<file path="src/rtl/dmux16_router_pkg.sv">
// Shared word width and channel map for the 16-bit router family.
// Both the mux side and the demux side use these definitions.
package dmux16_router_pkg;

    localparam int WORD_W = 16;
    localparam int NUM_CH = 4;
    localparam int SEL_W  = 2;
    localparam int ACC_W  = 16;

    // Sink assignment on the CPU data-out bus
    localparam int CH_RAM    = 0;
    localparam int CH_VRAM   = 1;
    localparam int CH_SCREEN = 2;
    localparam int CH_PORT   = 3;

endpackage

</file>
<file path="src/rtl/dmux16_router_if.sv">
// Word stream into the router and the per-channel output streams.
// Every stream uses valid/ready flow control.
interface dmux16_router_if #(
    parameter int WIDTH   = 16,
    parameter int NUM_OUT = 4,
    parameter int SELW    = 2
);

    logic                     in_valid;
    logic                     in_ready;
    logic [SELW-1:0]          in_sel;
    logic [WIDTH-1:0]         in_data;
    logic [NUM_OUT-1:0]       out_valid;
    logic [NUM_OUT-1:0]       out_ready;
    logic [NUM_OUT*WIDTH-1:0] out_data;

    // Producer and consumers of the router
    modport master (
        output in_valid, in_sel, in_data, out_ready,
        input  in_ready, out_valid, out_data
    );

    modport slave (
        input  in_valid, in_sel, in_data, out_ready,
        output in_ready, out_valid, out_data
    );

endinterface

</file>
<file path="src/rtl/dmux16_router_slot.sv">
// One-entry holding register for a single output channel.
// A load takes priority over a pop, so a word can be popped and replaced in the same cycle.
module dmux_slot
    import dmux16_router_pkg::*;
#(
    parameter int WIDTH = WORD_W
) (
    input  logic             clk,
    input  logic             rst_n,
    input  logic             load_i,
    input  logic             pop_i,
    input  logic [WIDTH-1:0] data_i,
    output logic             valid_o,
    output logic [WIDTH-1:0] data_o
);

    logic             valid_q, valid_d;
    logic [WIDTH-1:0] data_q, data_d;

    always_comb begin
        valid_d = valid_q;
        data_d  = data_q;
        if (load_i) begin
            valid_d = 1'b1;
            data_d  = data_i;
        end else if (pop_i) begin
            valid_d = 1'b0;
        end
    end

    always_ff @(posedge clk) begin
        if (!rst_n) begin
            valid_q <= 1'b0;
            data_q  <= '0;
        end else begin
            valid_q <= valid_d;
            data_q  <= data_d;
        end
    end

    assign valid_o = valid_q;
    assign data_o  = data_q;

endmodule

</file>
<file path="src/rtl/dmux16_router.sv">
// Routes one word stream to NUM_OUT channels by in_sel, with one holding slot per channel.
// A stalled channel only stalls words addressed to it.
module dmux16_router
    import dmux16_router_pkg::*;
#(
    parameter int WIDTH   = WORD_W,
    parameter int NUM_OUT = NUM_CH,
    parameter int SELW    = SEL_W
) (
    input  logic             clk,
    input  logic             rst_n,
    dmux16_router_if.slave   bus,
    output logic [ACC_W-1:0] acc_count
);

    logic                 in_ready;
    logic                 acc;
    logic [NUM_OUT-1:0]   slot_valid;
    logic [NUM_OUT-1:0]   load;
    logic [NUM_OUT-1:0]   pop;
    logic [WIDTH-1:0]     slot_data [NUM_OUT];
    logic [ACC_W-1:0]     acc_count_q, acc_count_d;

    // Ready looks only at the addressed slot, never at in_valid
    assign in_ready     = ~slot_valid[bus.in_sel] | bus.out_ready[bus.in_sel];
    assign acc          = bus.in_valid & in_ready;
    assign bus.in_ready = in_ready;

    for (genvar i = 0; i < NUM_OUT; i++) begin : g_slot
        assign load[i] = acc & (bus.in_sel == SELW'(i));
        assign pop[i]  = slot_valid[i] & bus.out_ready[i];

        dmux_slot #(.WIDTH(WIDTH)) u_slot (
            .clk     (clk),
            .rst_n   (rst_n),
            .load_i  (load[i]),
            .pop_i   (pop[i]),
            .data_i  (bus.in_data),
            .valid_o (slot_valid[i]),
            .data_o  (slot_data[i])
        );
    end

    always_comb begin
        bus.out_data = '0;
        for (int i = 0; i < NUM_OUT; i++) begin
            bus.out_data[i*WIDTH +: WIDTH] = slot_data[i];
        end
    end

    assign bus.out_valid = slot_valid;

    always_comb begin
        acc_count_d = acc_count_q;
        if (acc) begin
            acc_count_d = acc_count_q + ACC_W'(1);
        end
    end

    always_ff @(posedge clk) begin
        if (!rst_n) begin
            acc_count_q <= '0;
        end else begin
            acc_count_q <= acc_count_d;
        end
    end

    assign acc_count = acc_count_q;

endmodule

</file>
<file path="src/flat_wrapper.sv">
// flat-port wrapper written by rule: the top's interface ports become plain ports
module dmux16_router_flat import dmux16_router_pkg::*;
#(
    parameter int WIDTH   = WORD_W,
    parameter int NUM_OUT = NUM_CH,
    parameter int SELW    = SEL_W
)
  (clk, rst_n, acc_count, bus_in_valid, bus_in_sel, bus_in_data, bus_out_ready, bus_in_ready, bus_out_valid, bus_out_data);
  dmux16_router_if #(.WIDTH(WIDTH), .NUM_OUT(NUM_OUT), .SELW(SELW)) bus_i ();
  input  logic clk;
  input  logic rst_n;
  output logic [ACC_W-1:0] acc_count;
  input wire logic [$bits(bus_i.in_valid)-1:0] bus_in_valid;
  input wire logic [$bits(bus_i.in_sel)-1:0] bus_in_sel;
  input wire logic [$bits(bus_i.in_data)-1:0] bus_in_data;
  input wire logic [$bits(bus_i.out_ready)-1:0] bus_out_ready;
  output wire logic [$bits(bus_i.in_ready)-1:0] bus_in_ready;
  output wire logic [$bits(bus_i.out_valid)-1:0] bus_out_valid;
  output wire logic [$bits(bus_i.out_data)-1:0] bus_out_data;
  assign bus_i.in_valid = bus_in_valid;
  assign bus_i.in_sel = bus_in_sel;
  assign bus_i.in_data = bus_in_data;
  assign bus_i.out_ready = bus_out_ready;
  assign bus_in_ready = bus_i.in_ready;
  assign bus_out_valid = bus_i.out_valid;
  assign bus_out_data = bus_i.out_data;
  dmux16_router #(.WIDTH(WIDTH), .NUM_OUT(NUM_OUT), .SELW(SELW)) u_core (.clk(clk), .rst_n(rst_n), .bus(bus_i), .acc_count(acc_count));
endmodule
</file>
<file path="config.mk">
export PLATFORM = ihp-sg13g2
export DESIGN_NAME = dmux16_router_flat
export DESIGN_NICKNAME = d
export VERILOG_FILES = /design/src/rtl/dmux16_router_pkg.sv /design/src/rtl/dmux16_router_if.sv /design/src/rtl/dmux16_router_slot.sv /design/src/rtl/dmux16_router.sv /design/src/flat_wrapper.sv
export SDC_FILE = /design/constraint.sdc
export NUM_CORES = 1
export LEC_CHECK = 0
export BUFFER_PORTS_ARGS = -buffer_cell sg13g2_buf_2
export CAP_MARGIN = 10
export CORE_MARGIN = 22
export CORE_UTILIZATION = 49
export CTS_BUF_LIST = sg13g2_buf_2
export DETAILED_ROUTE_END_ITERATION = 12
export HOLD_SLACK_MARGIN = 0.05
export PLACE_DENSITY = 0.77
export SETUP_SLACK_MARGIN = 0.15
export SLEW_MARGIN = 20
export SYNTH_ARGS = -nofsm -noshare
export SYNTH_HDL_FRONTEND = slang
export SYNTH_SLANG_ARGS = --single-unit
</file>
<file path="constraint.sdc">
create_clock -name clk -period 1.05 [get_ports clk]
set_input_delay 0.21 -clock clk [delete_from_list [all_inputs] [get_ports clk]]
set_output_delay 0.21 -clock clk [all_outputs]
set_load 0.1 [all_outputs]
</file>
==> results of run 1 <==
==> cells by family after synthesis <==
kind of cell	after synthesis	synth area share
AO/OA/AOI/OAI	76	0.0970
buffers and inverters	41	0.0436
flip-flops	84	0.579
multiplexers	13	0.0360
other	1	0.00102
AND/OR/NAND/NOR	191	0.243
==> synth_stat cells, types with 4 or more instances <==
library cell,instances
nand2_1,66
o21ai_1,7
buf_2,5
a21oi_1,69
nand3_1,4
dfrbpq_1,84
nor4_1,4
nand2b_1,66
buf_1,23
and2_1,12
inv_1,9
nor2_1,13
and4_1,8
mux2_1,12
==> per-stage QoR <==
step	worst slack [ns]	hold WS, ns
after CTS	-0.333	0.0522
after detailed placement	-0.220	0.293
after floorplan	-0.0826	0.294
after global placement	-0.198	0.289
==> timing repair <==
action | 4_1_cts
setup buffers | 30
hold buffers | 2
setup endpoints to repair | 166
resized for setup | 350
pin swaps | 32
hold endpoints to repair | 2
==> results.py, run 1 <==
metrics = {
    "placed_design": {
        "post-dp-hpwl_um": 13100,
        "place_congestion": 0.532,
        "dp_cells": 645,
        "place.port_buffers": 109,
        "dpl_cell_area_sq_um": 9370,
    },
    "synthesis": {
        "synth_seq_cells": 84,
        "avgSynthCellArea_sq_um": 17.5,
        "synthCells": 406,
        "syn_area_sq_um": 7110,
        "ys_top_cells_by_area": "dfrbpq_1 58%, a21oi_1 8.8%, nand2b_1 8.4%",
        "ys_seq_area_frac": 0.579,
        "yosys_warnings": 1,
        "yosys.area.top_type": "dfrbpq_1",
        "synth_cell_type_count": 28,
        "yosys.area.top_type_share": 0.579,
        "synthFlopType": "dfrbpq_1",
    },
    "clock_tree": {
        "cts_sinks": 84,
        "cts_buffers": 17,
        "root_buffer": "buf_2",
        "htreeDepth": 4,
        "cts_buffer_depth": 2,
    },
    "floorplan": {
        "dieHeight_um": 164,
        "floorplan.die.width_um": 164,
        "fp-row-count": 31,
        "initial_core_util": 0.506,
        "num_io_pins": 110,
    },
    "timing": {
        "worst_endpoint_kind": "primary output",
        "grt-worst-endpoint": "bus_in_ready",
    },
    "run_status": {
        "toolErrorMsg": "[ERROR DPL-0038] Utilization greater than 100%, impossible to legalize",
        "failed_stage": "global routing (5_1_grt)",
        "status": "stopped before the end",
    },
    "grt": {
        "grt_start_max_net_pins": 17,
    },
}
==> inputs of run 2 (changes only) <==
--- a/config.mk
+++ b/config.mk
@@ -8,12 +8,9 @@
 export BUFFER_PORTS_ARGS = -buffer_cell sg13g2_buf_2
 export CAP_MARGIN = 10
 export CORE_MARGIN = 22
-export CORE_UTILIZATION = 49
-export CTS_BUF_LIST = sg13g2_buf_2
+export CORE_UTILIZATION = 40
 export DETAILED_ROUTE_END_ITERATION = 12
-export HOLD_SLACK_MARGIN = 0.05
-export PLACE_DENSITY = 0.77
-export SETUP_SLACK_MARGIN = 0.15
+export PLACE_DENSITY_LB_ADDON = 0.15
 export SLEW_MARGIN = 20
 export SYNTH_ARGS = -nofsm -noshare
 export SYNTH_HDL_FRONTEND = slang
==> constraint.sdc (replaced) <==
create_clock -name clk -period 1.4 [get_ports clk]
set_input_delay 0.28 -clock clk [delete_from_list [all_inputs] [get_ports clk]]
set_output_delay 0.28 -clock clk [all_outputs]
set_load 0.1 [all_outputs]
==> results.py, run 2 <==
metrics = {
    "placed_design": {
        "place_ws_ns": 0.0689,
        "dpl_cell_area_sq_um": 8890,
        "post-dp-hpwl_um": 12500,
        "place_congestion": 0.523,
        "place.port_buffers": 109,
    },
    "synthesis": {
        "yosys.area.top_type_share": 0.579,
        "synth_most_common_cell": "dfrbpq_1",
        "synth_seq_cells": 84,
        "syn_area_sq_um": 7110,
        "synthFlopType": "dfrbpq_1",
        "yosys_warnings": 1,
        "synthCells": 406,
        "ys_seq_area_frac": 0.579,
        "synth_cell_type_count": 28,
        "ys_top_cells_by_count": "84 x dfrbpq_1, 69 x a21oi_1, 66 x nand2_1, 66 x nand2b_1, 23 x buf_1",
        "avgSynthCellArea_sq_um": 17.5,
        "ys_top_cells_by_area": "dfrbpq_1 58%, a21oi_1 8.8%, nand2b_1 8.4%",
        "yosys.area.top_type": "dfrbpq_1",
    },
    "grt": {
        "grt_start_max_net_pins": 17,
        "grt_overflow": 0,
        "grt_pass1_vias": 3391,
        "grt_pass1_wl_um": 23600,
        "grt_usage": 0.0682,
        "antenna_found_initial": 0,
    },
    "clock_tree": {
        "hold_buffers": 0,
        "clk-insertion-delay-late_ns": 0.34,
        "cts_buffers": 17,
        "htreeDepth": 4,
        "cts_buffer_depth": 2,
        "root_buffer": "buf_4",
        "clk_pin_slew_worst_paths_ns": 0.04,
        "cts_sinks": 84,
        "tritoncts": "done",
    },
    "drt": {
        "routed-via-count": 3261,
        "dr.pass1.iters": 4,
        "wl_metal3_um": 6880,
        "metal2_length_um": 8730,
        "routedWlPerCell_um": 24.0,
        "drt-initial-drc-count": 94,
        "drt-total-wl_um": 15700,
        "ant_nets": 0,
        "drc": 0,
        "wl_metal4_um": 61,
        "vias_per_cell": 4.99,
    },
    "finish": {
        "diodes": 0,
        "nets": 668,
        "largest_register_ffs": 64,
        "mostFrequentLayoutCell": "buf_2",
        "fill_cells": 1024,
        "layout_common_cells": "112 x buf_2, 84 x tiehi, 81 x dfrbpq_1",
        "stdcell_area_sq_um": 9470,
        "syn_to_final_growth_pct": 33.2,
        "drive_above_1_share": 0.233,
    },
    "floorplan": {
        "die_area_sq_um": 31400,
        "fp-row-count": 35,
        "core_area_sq_um": 17600,
        "floorplan.die.width_um": 177,
        "taps": 0,
        "num_io_pins": 110,
        "initial_core_util": 0.404,
        "dieHeight_um": 177,
    },
    "power_and_ir_drop": {
        "power_density_nw_per_um2": 574,
        "peakVddDrop_mv": 16.3,
        "leakage_nw": 549,
    },
    "run_status": {
        "status": "finished with violations",
        "violations": "max-fanout violations",
    },
    "setup_path": {
        "cpPeakStageDelay_ns": 0.21,
        "crit_fanout": 3,
        "worstSetupEndpointType": "output pin",
        "crit_type": "register to output pin",
        "slowest_stage": "mux4_1",
        "crit_arrival_ns": 1.07,
        "worst_setup_path_start_kind": "register",
        "cp.required_ns": 1.12,
        "path_cells": "nor2b_2 > mux4_1 > buf_8 > inv_8 > buf_16",
    },
    "timing": {
        "skew_ns": 0.00780,
        "setup_ws_ns": 0.0547,
        "max_freq_mhz": 743,
        "slew_violations": 0,
        "slew-limit-headroom": 0.905,
        "finalCritPeriodShare": 0.961,
        "worst_slew_pin_slew_ns": 0.238,
        "drv_fanout": 1,
        "finalSetupTns_ns": 0,
        "setup_viol": 0,
        "finalCriticalPeriod_ns": 1.35,
        "hold_viol": 0,
    },
    "job": {
        "drv_cap": 0,
    },
    "min_path": {
        "hold_path.class": "input pin to register",
    },
}
run 2: cell counts after synthesis:
Identical to the previous run, type by type.
run 2: logic make-up (layout without fill, tap and decap cells):
| kind of cell | count (synthesis) | after routing | synth area share |
|---|---|---|---|
| DFF | 84 | 84 | 0.579 |
| AOI/OAI and AO/OA | 76 | 76 | 0.0970 |
| and+or+nand+nor | 191 | 191 | 0.243 |
| buffers and inverters | 41 | 205 | 0.0436 |
| muxes | 13 | 13 | 0.0360 |
| other | 1 | 84 | 0.00102 |
run 2: where the power goes:
part           switching, mW  internal, mW
combinational          0.391         0.142
clock                  0.658         0.888
sequential            0.0241          3.33
total                   1.07          4.36
run 2: area by class of cell:
| cell class | instances | area (sq um) | area share |
|---|---|---|---|
| flip-flops and latches | 84 | 4120 | 0.435 |
| multi-input cells | 280 | 2680 | 0.283 |
| repair buffers | 164 | 1510 | 0.160 |
| tie cells | 84 | 610 | 0.0644 |
| clock buffers | 17 | 392 | 0.0414 |
| inverters | 12 | 81.6 | 0.00863 |
| clock inverters | 12 | 65.3 | 0.00690 |
run 2: worst max-delay path, delay by kind of cell (launching register included):
family,cells,cell delay (ns)
buf+inv,3,0.20
mux,1,0.21
simple gates,1,0.13
flops,1,0.18
run 2: layer usage:
metal,global-route usage,share of wire,vias to the layer above
Metal2,0.174,0.56,1430
Metal3,0.106,0.44,14
Metal1,-,-,1817
Metal5,0,0,-
Metal4,0,0.0039,0
run 2: final timing paths:
kind	start	to	slack (ns)	depth (start not counted)
worst min register to register	u_core.g_slot[1].u_slot.data_o[7]	u_core.g_slot[1].u_slot.data_o[7]	0.30	2
worst min-delay path	bus_in_data[0]	u_core.g_slot[1].u_slot.data_o[0]	0.14	3
worst max register to register	u_core.g_slot[2].u_slot.valid_o	u_core.acc_count[11]	0.14	6
worst max-delay path	u_core.g_slot[1].u_slot.valid_o	bus_in_ready	0.05	5
run 2: timing repair:
item / in CTS / in global routing
setup buffers: 2 / 9
resized for setup: 6 / 2
endpoints found under the setup margin: 1 / 1
run 2: stage by stage:
stage	instances	hold slack (ns)	power [mW]	utilization
3_5_place_dp	613	0.296	3.92	0.506
2_1_floorplan	489	0.295	3.76	-
4_1_cts	644	0.130	5.47	0.534
6_report	653	0.144	5.43	0.538
3_3_place_gp	612	0.289	3.91	0.505
5_1_grt	653	0.118	5.60	0.538
Power figures use the tool's default switching activity.
==> inputs of run 3 (changes only) <==
==> constraint.sdc (replaced) <==
create_clock -name clk -period 1.4 [get_ports clk]
set_input_delay 0.21 -clock clk [delete_from_list [all_inputs] [get_ports clk]]
set_output_delay 0.21 -clock clk [all_outputs]
set_load 0.1 [all_outputs]
==> results.py, run 3 (synthesis gave the netlist of run 2 again) <==
metrics = {
    "clock_tree": {
        "tritoncts": "done",
        "clk-insertion-delay-late_ns": 0.33,
        "htreeDepth": 4,
        "cts_sinks": 84,
        "clk_pin_slew_worst_paths_ns": 0.04,
        "hold_buffers": 0,
        "cts_buffer_depth": 2,
        "cts_buffers": 17,
        "root_buffer": "buf_4",
    },
    "finish": {
        "diodes": 0,
        "drive_above_1_share": 0.217,
        "syn_to_final_growth_pct": 31.0,
        "fill_cells": 1037,
        "largest_register_ffs": 64,
        "fin_util": 0.530,
        "layout_common_cells": "110 x buf_2, 84 x dfrbpq_1, 84 x tiehi",
        "nets": 665,
        "mostFrequentLayoutCell": "buf_2",
    },
    "drt": {
        "drt-initial-drc-count": 156,
        "ant_nets": 0,
        "routed-via-count": 3265,
        "vias_per_cell": 5.02,
        "routedWlPerCell_um": 23.7,
        "dr.pass1.iters": 4,
        "drc": 0,
        "drt-total-wl_um": 15400,
    },
    "grt": {
        "grt_pass1_wl_um": 23300,
        "grt_pass1_vias": 3421,
        "grt_overflow": 0,
        "grt_usage": 0.0671,
        "antenna_found_initial": 0,
        "grt_start_max_net_pins": 17,
    },
    "setup_path": {
        "cp.required_ns": 1.62,
        "path_common_cell": "buf_1",
        "crit_arrival_ns": 1.55,
        "crit_fanout": 7,
        "cp-startpoint": "u_core.g_slot[1].u_slot.valid_o",
        "slowest_stage": "mux4_1",
        "worst_setup_path_start_kind": "register",
        "crit_type": "register to register",
        "worstSetupEndpointType": "register",
        "cpPeakStageDelay_ns": 0.22,
        "path_cells": "nor2b_2 > mux4_1 > buf_1 > buf_1 > buf_1 > buf_4 > nor4_1 > mux2_1",
        "r2r-start": "u_core.g_slot[1].u_slot.valid_o",
    },
    "min_path": {
        "min_from": "bus_in_data[0]",
        "hold_path.class": "input pin to register",
    },
    "floorplan": {
        "initial_core_util": 0.404,
        "core_area_sq_um": 17600,
        "num_io_pins": 110,
        "fp-row-count": 35,
        "die_area_sq_um": 31400,
        "floorplan.die.width_um": 177,
        "taps": 0,
        "dieHeight_um": 177,
    },
    "timing": {
        "finalSetupTns_ns": 0,
        "drv_fanout": 1,
        "skew_ns": 0.00301,
        "whs_ns": 0.0767,
        "finalCriticalPeriod_ns": 1.33,
        "finalCritPeriodShare": 0.953,
        "setup_viol": 0,
        "hold_viol": 0,
        "slew-limit-headroom": 0.908,
        "slew_violations": 0,
        "max_freq_mhz": 749,
        "worst_slew_pin_slew_ns": 0.231,
    },
    "power_and_ir_drop": {
        "leakage_nw": 554,
        "peakVddDrop_mv": 13.8,
        "total_power_mw": 5.41,
        "power_density_nw_per_um2": 581,
    },
    "job": {
        "drv_cap": 0,
    },
    "placed_design": {
        "place.port_buffers": 109,
        "post-dp-hpwl_um": 12400,
        "place_congestion": 0.525,
    },
    "run_status": {
        "violations": "max-fanout violations",
        "status": "finished with violations",
    },
}
==> run 3: cell count changes in the layout (fill, tap and decap cells not counted), moves of 3 or more <==
| cell | before | now |
|---|---|---|
| dfrbpq_1 | 81 | 84 |
| buf_8 | 21 | 16 |
| buf_1 | 46 | 49 |
| dfrbpq_2 | 3 | 0 |
==> run 3: layout make-up <==
class | count | area (sq um) | area share
multi-input combinational | 280 | 2680 | 0.287
clock buffer | 17 | 392 | 0.0421
sequential | 84 | 4120 | 0.442
timing repair buffer | 161 | 1380 | 0.148
inverter | 12 | 74.4 | 0.00799
tie | 84 | 610 | 0.0654
clock inverter | 12 | 65.3 | 0.00701
==> run 3: stage by stage <==
| step | worst slack [ns] | instance area, sq um | instances |
|---|---|---|---|
| detailed placement | 0.133 | 8820 | 616 |
| CTS | 0.0379 | 9280 | 645 |
| finish | 0.0655 | 9320 | 650 |
| global placement | 0.164 | 8810 | 615 |
| global route | -0.00638 | 9320 | 650 |
| floorplan | 0.0845 | 7710 | 489 |
==> run 3: worst max-delay path: cells and delay by family (launching register included) <==
kind / cells / cell delay, ns
muxes: 2 / 0.42
buffers and inverters: 4 / 0.32
and+or+nand+nor: 2 / 0.29
DFF: 1 / 0.18
==> run 3: layer usage <==
layer	vias up	routed length (um)	GRT usage	part of all wire
Metal5	-	0	0	0
Metal4	0	110	0	0.0071
Metal3	21	6850	0.107	0.44
Metal2	1435	8430	0.168	0.55
Metal1	1809	-	-	-
==> run 3: what timing repair did <==
item	in CTS	in global routing
setup buffers	0	5
gates cloned	0	0
setup endpoints to repair	1	1
gates resized for setup	1	0
==> run 3: worst paths after layout <==
| path | end | slack, ns | cells after the start |
|---|---|---|---|
| worst max-delay path | u_core.acc_count[11] | 0.07 | 8 |
| worst min-delay path | u_core.g_slot[2].u_slot.data_o[0] | 0.08 | 3 |
| worst max register to register | u_core.acc_count[11] | 0.07 | 8 |
| worst min register to register | u_core.g_slot[3].u_slot.data_o[9] | 0.30 | 2 |
==> run 3: power by group <==
part | switching [mW] | internal (mW)
clock | 0.651 | 0.887
combinational | 0.388 | 0.130
sequential | 0.0243 | 3.33
total | 1.06 | 4.34
==> inputs of run 4 (changes only) <==
--- a/config.mk
+++ b/config.mk
@@ -11,6 +11,7 @@
 export CORE_UTILIZATION = 40
 export DETAILED_ROUTE_END_ITERATION = 12
 export PLACE_DENSITY_LB_ADDON = 0.15
+export RECOVER_POWER = 25
 export SLEW_MARGIN = 20
 export SYNTH_ARGS = -nofsm -noshare
 export SYNTH_HDL_FRONTEND = slang
==> results.py, run 4 (synthesis gave the netlist of run 2 again) <==
metrics = {
    "setup_path": {
        "worst_setup_path_start_kind": "register",
        "crit_fanout": 7,
        "cp.required_ns": 1.62,
        "crit_arrival_ns": 1.56,
        "cpPeakStageDelay_ns": 0.22,
        "path_cells": "nor2b_1 > mux4_1 > buf_1 > buf_1 > buf_1 > buf_4 > nor4_1 > mux2_1",
        "path_common_cell": "buf_1",
        "slowest_stage": "mux4_1",
        "crit_type": "register to register",
        "worstSetupEndpointType": "register",
    },
    "floorplan": {
        "dieHeight_um": 177,
        "core_area_sq_um": 17600,
        "fp-row-count": 35,
        "initial_core_util": 0.404,
        "taps": 0,
        "num_io_pins": 110,
        "floorplan.die.width_um": 177,
        "die_area_sq_um": 31400,
    },
    "placed_design": {
        "place_congestion": 0.525,
        "post-dp-hpwl_um": 12400,
        "place.port_buffers": 109,
    },
    "clock_tree": {
        "cts_buffers": 17,
        "cts_sinks": 84,
        "root_buffer": "buf_4",
        "clk_pin_slew_worst_paths_ns": 0.04,
        "clk-insertion-delay-late_ns": 0.33,
        "hold_buffers": 0,
        "cts_buffer_depth": 2,
        "htreeDepth": 4,
        "tritoncts": "done",
    },
    "timing": {
        "skew_ns": 0.00292,
        "finalCritPeriodShare": 0.955,
        "hold_viol": 0,
        "slew_violations": 0,
        "drv_fanout": 1,
        "max_freq_mhz": 748,
        "finalSetupTns_ns": 0,
        "finalCriticalPeriod_ns": 1.34,
        "worst_slew_pin_slew_ns": 0.438,
        "setup_viol": 0,
        "rsz0062_at_grt": "false",
        "slew-limit-headroom": 0.825,
        "whs_ns": 0.0764,
    },
    "drt": {
        "vias_per_cell": 5.04,
        "drc": 0,
        "drt-initial-drc-count": 154,
        "routed-via-count": 3278,
        "drt-total-wl_um": 15300,
        "routedWlPerCell_um": 23.6,
        "dr.pass1.iters": 4,
        "ant_nets": 0,
    },
    "grt": {
        "grt_pass1_wl_um": 23300,
        "grt_start_max_net_pins": 17,
        "grt_usage": 0.0671,
        "grt_overflow": 0,
        "grt_pass1_vias": 3421,
        "antenna_found_initial": 0,
    },
    "finish": {
        "register_area_sq_um": 4120,
        "syn_to_final_growth_pct": 30.0,
        "multi_input_area_sq_um": 2650,
        "nets": 665,
        "layout_common_cells": "84 x dfrbpq_1, 84 x tiehi, 82 x buf_2",
        "largest_register_ffs": 64,
        "drive_above_1_share": 0.171,
        "fill_cells": 1049,
        "diodes": 0,
    },
    "run_status": {
        "violations": "max-fanout violations",
        "status": "finished with violations",
    },
    "job": {
        "drv_cap": 0,
    },
    "power_and_ir_drop": {
        "leakage_nw": 555,
        "peakVddDrop_mv": 13.7,
        "power_density_nw_per_um2": 584,
        "total_power_mw": 5.40,
    },
    "min_path": {
        "hold_path.class": "input pin to register",
    },
}
==> run 4: changes by cell type in the layout (fill, tap and decap cells not counted) <==
cell,delta
buf_1,+28
buf_2,-28
nor4_1,+2
nor4_2,-2
==> run 4: what timing repair did <==
| action | in CTS | in global routing |
|---|---|---|
| pin swaps | 0 | 0 |
| cloned | 0 | 0 |
| endpoints found under the setup margin | 1 | 1 |
| gates resized for setup | 1 | 0 |
| setup buffers | 0 | 5 |
==> run 4: layout make-up <==
cell class	instances	share of cell area
sequential	84	0.445
multi-input combinational	280	0.287
timing repair buffer	161	0.144
tie	84	0.0660
clock buffer	17	0.0424
inverter	12	0.00805
clock inverter	12	0.00707
==> run 4: metal layers <==
metal | GRT usage | vias up | routed length, um
Metal5 | 0 | - | 0
Metal4 | 0 | 0 | 108
Metal3 | 0.107 | 21 | 6880
Metal2 | 0.168 | 1447 | 8360
Metal1 | - | 1810 | -
==> run 4: worst max-delay path: cells and delay by family, from the launching register on <==
kind / cells / cell delay [ns]
simple gates: 2 / 0.27
flops: 1 / 0.20
mux: 2 / 0.42
buf+inv: 4 / 0.32
==> run 4: path summary, 6_finish.rpt <==
check	from	end	slack, ns	cells past startpoint
max	u_core.g_slot[3].u_slot.valid_o	u_core.acc_count[11]	0.06	8
min	bus_in_data[0]	u_core.g_slot[2].u_slot.data_o[0]	0.08	3
max reg2reg	u_core.g_slot[3].u_slot.valid_o	u_core.acc_count[11]	0.06	8
min reg2reg	u_core.g_slot[3].u_slot.data_o[9]	u_core.g_slot[3].u_slot.data_o[9]	0.30	2
==> run 4: power breakdown <==
part	switching, mW	internal (mW)	total, mW
sequential	0.0238	3.33	3.35
combinational	0.387	0.124	0.511
clock	0.650	0.887	1.54
total	1.06	4.34	5.40
==> run 4: per-stage QoR <==
stage	std cells	cell area [sq um]	worst slack [ns]	util
floorplan	489	7710	0.0845	-
global placement	615	8810	0.164	0.501
detailed placement	616	8820	0.133	0.501
CTS	645	9280	0.0379	0.527
global route	650	9240	0.000219	0.525
finish	650	9240	0.0623	0.525
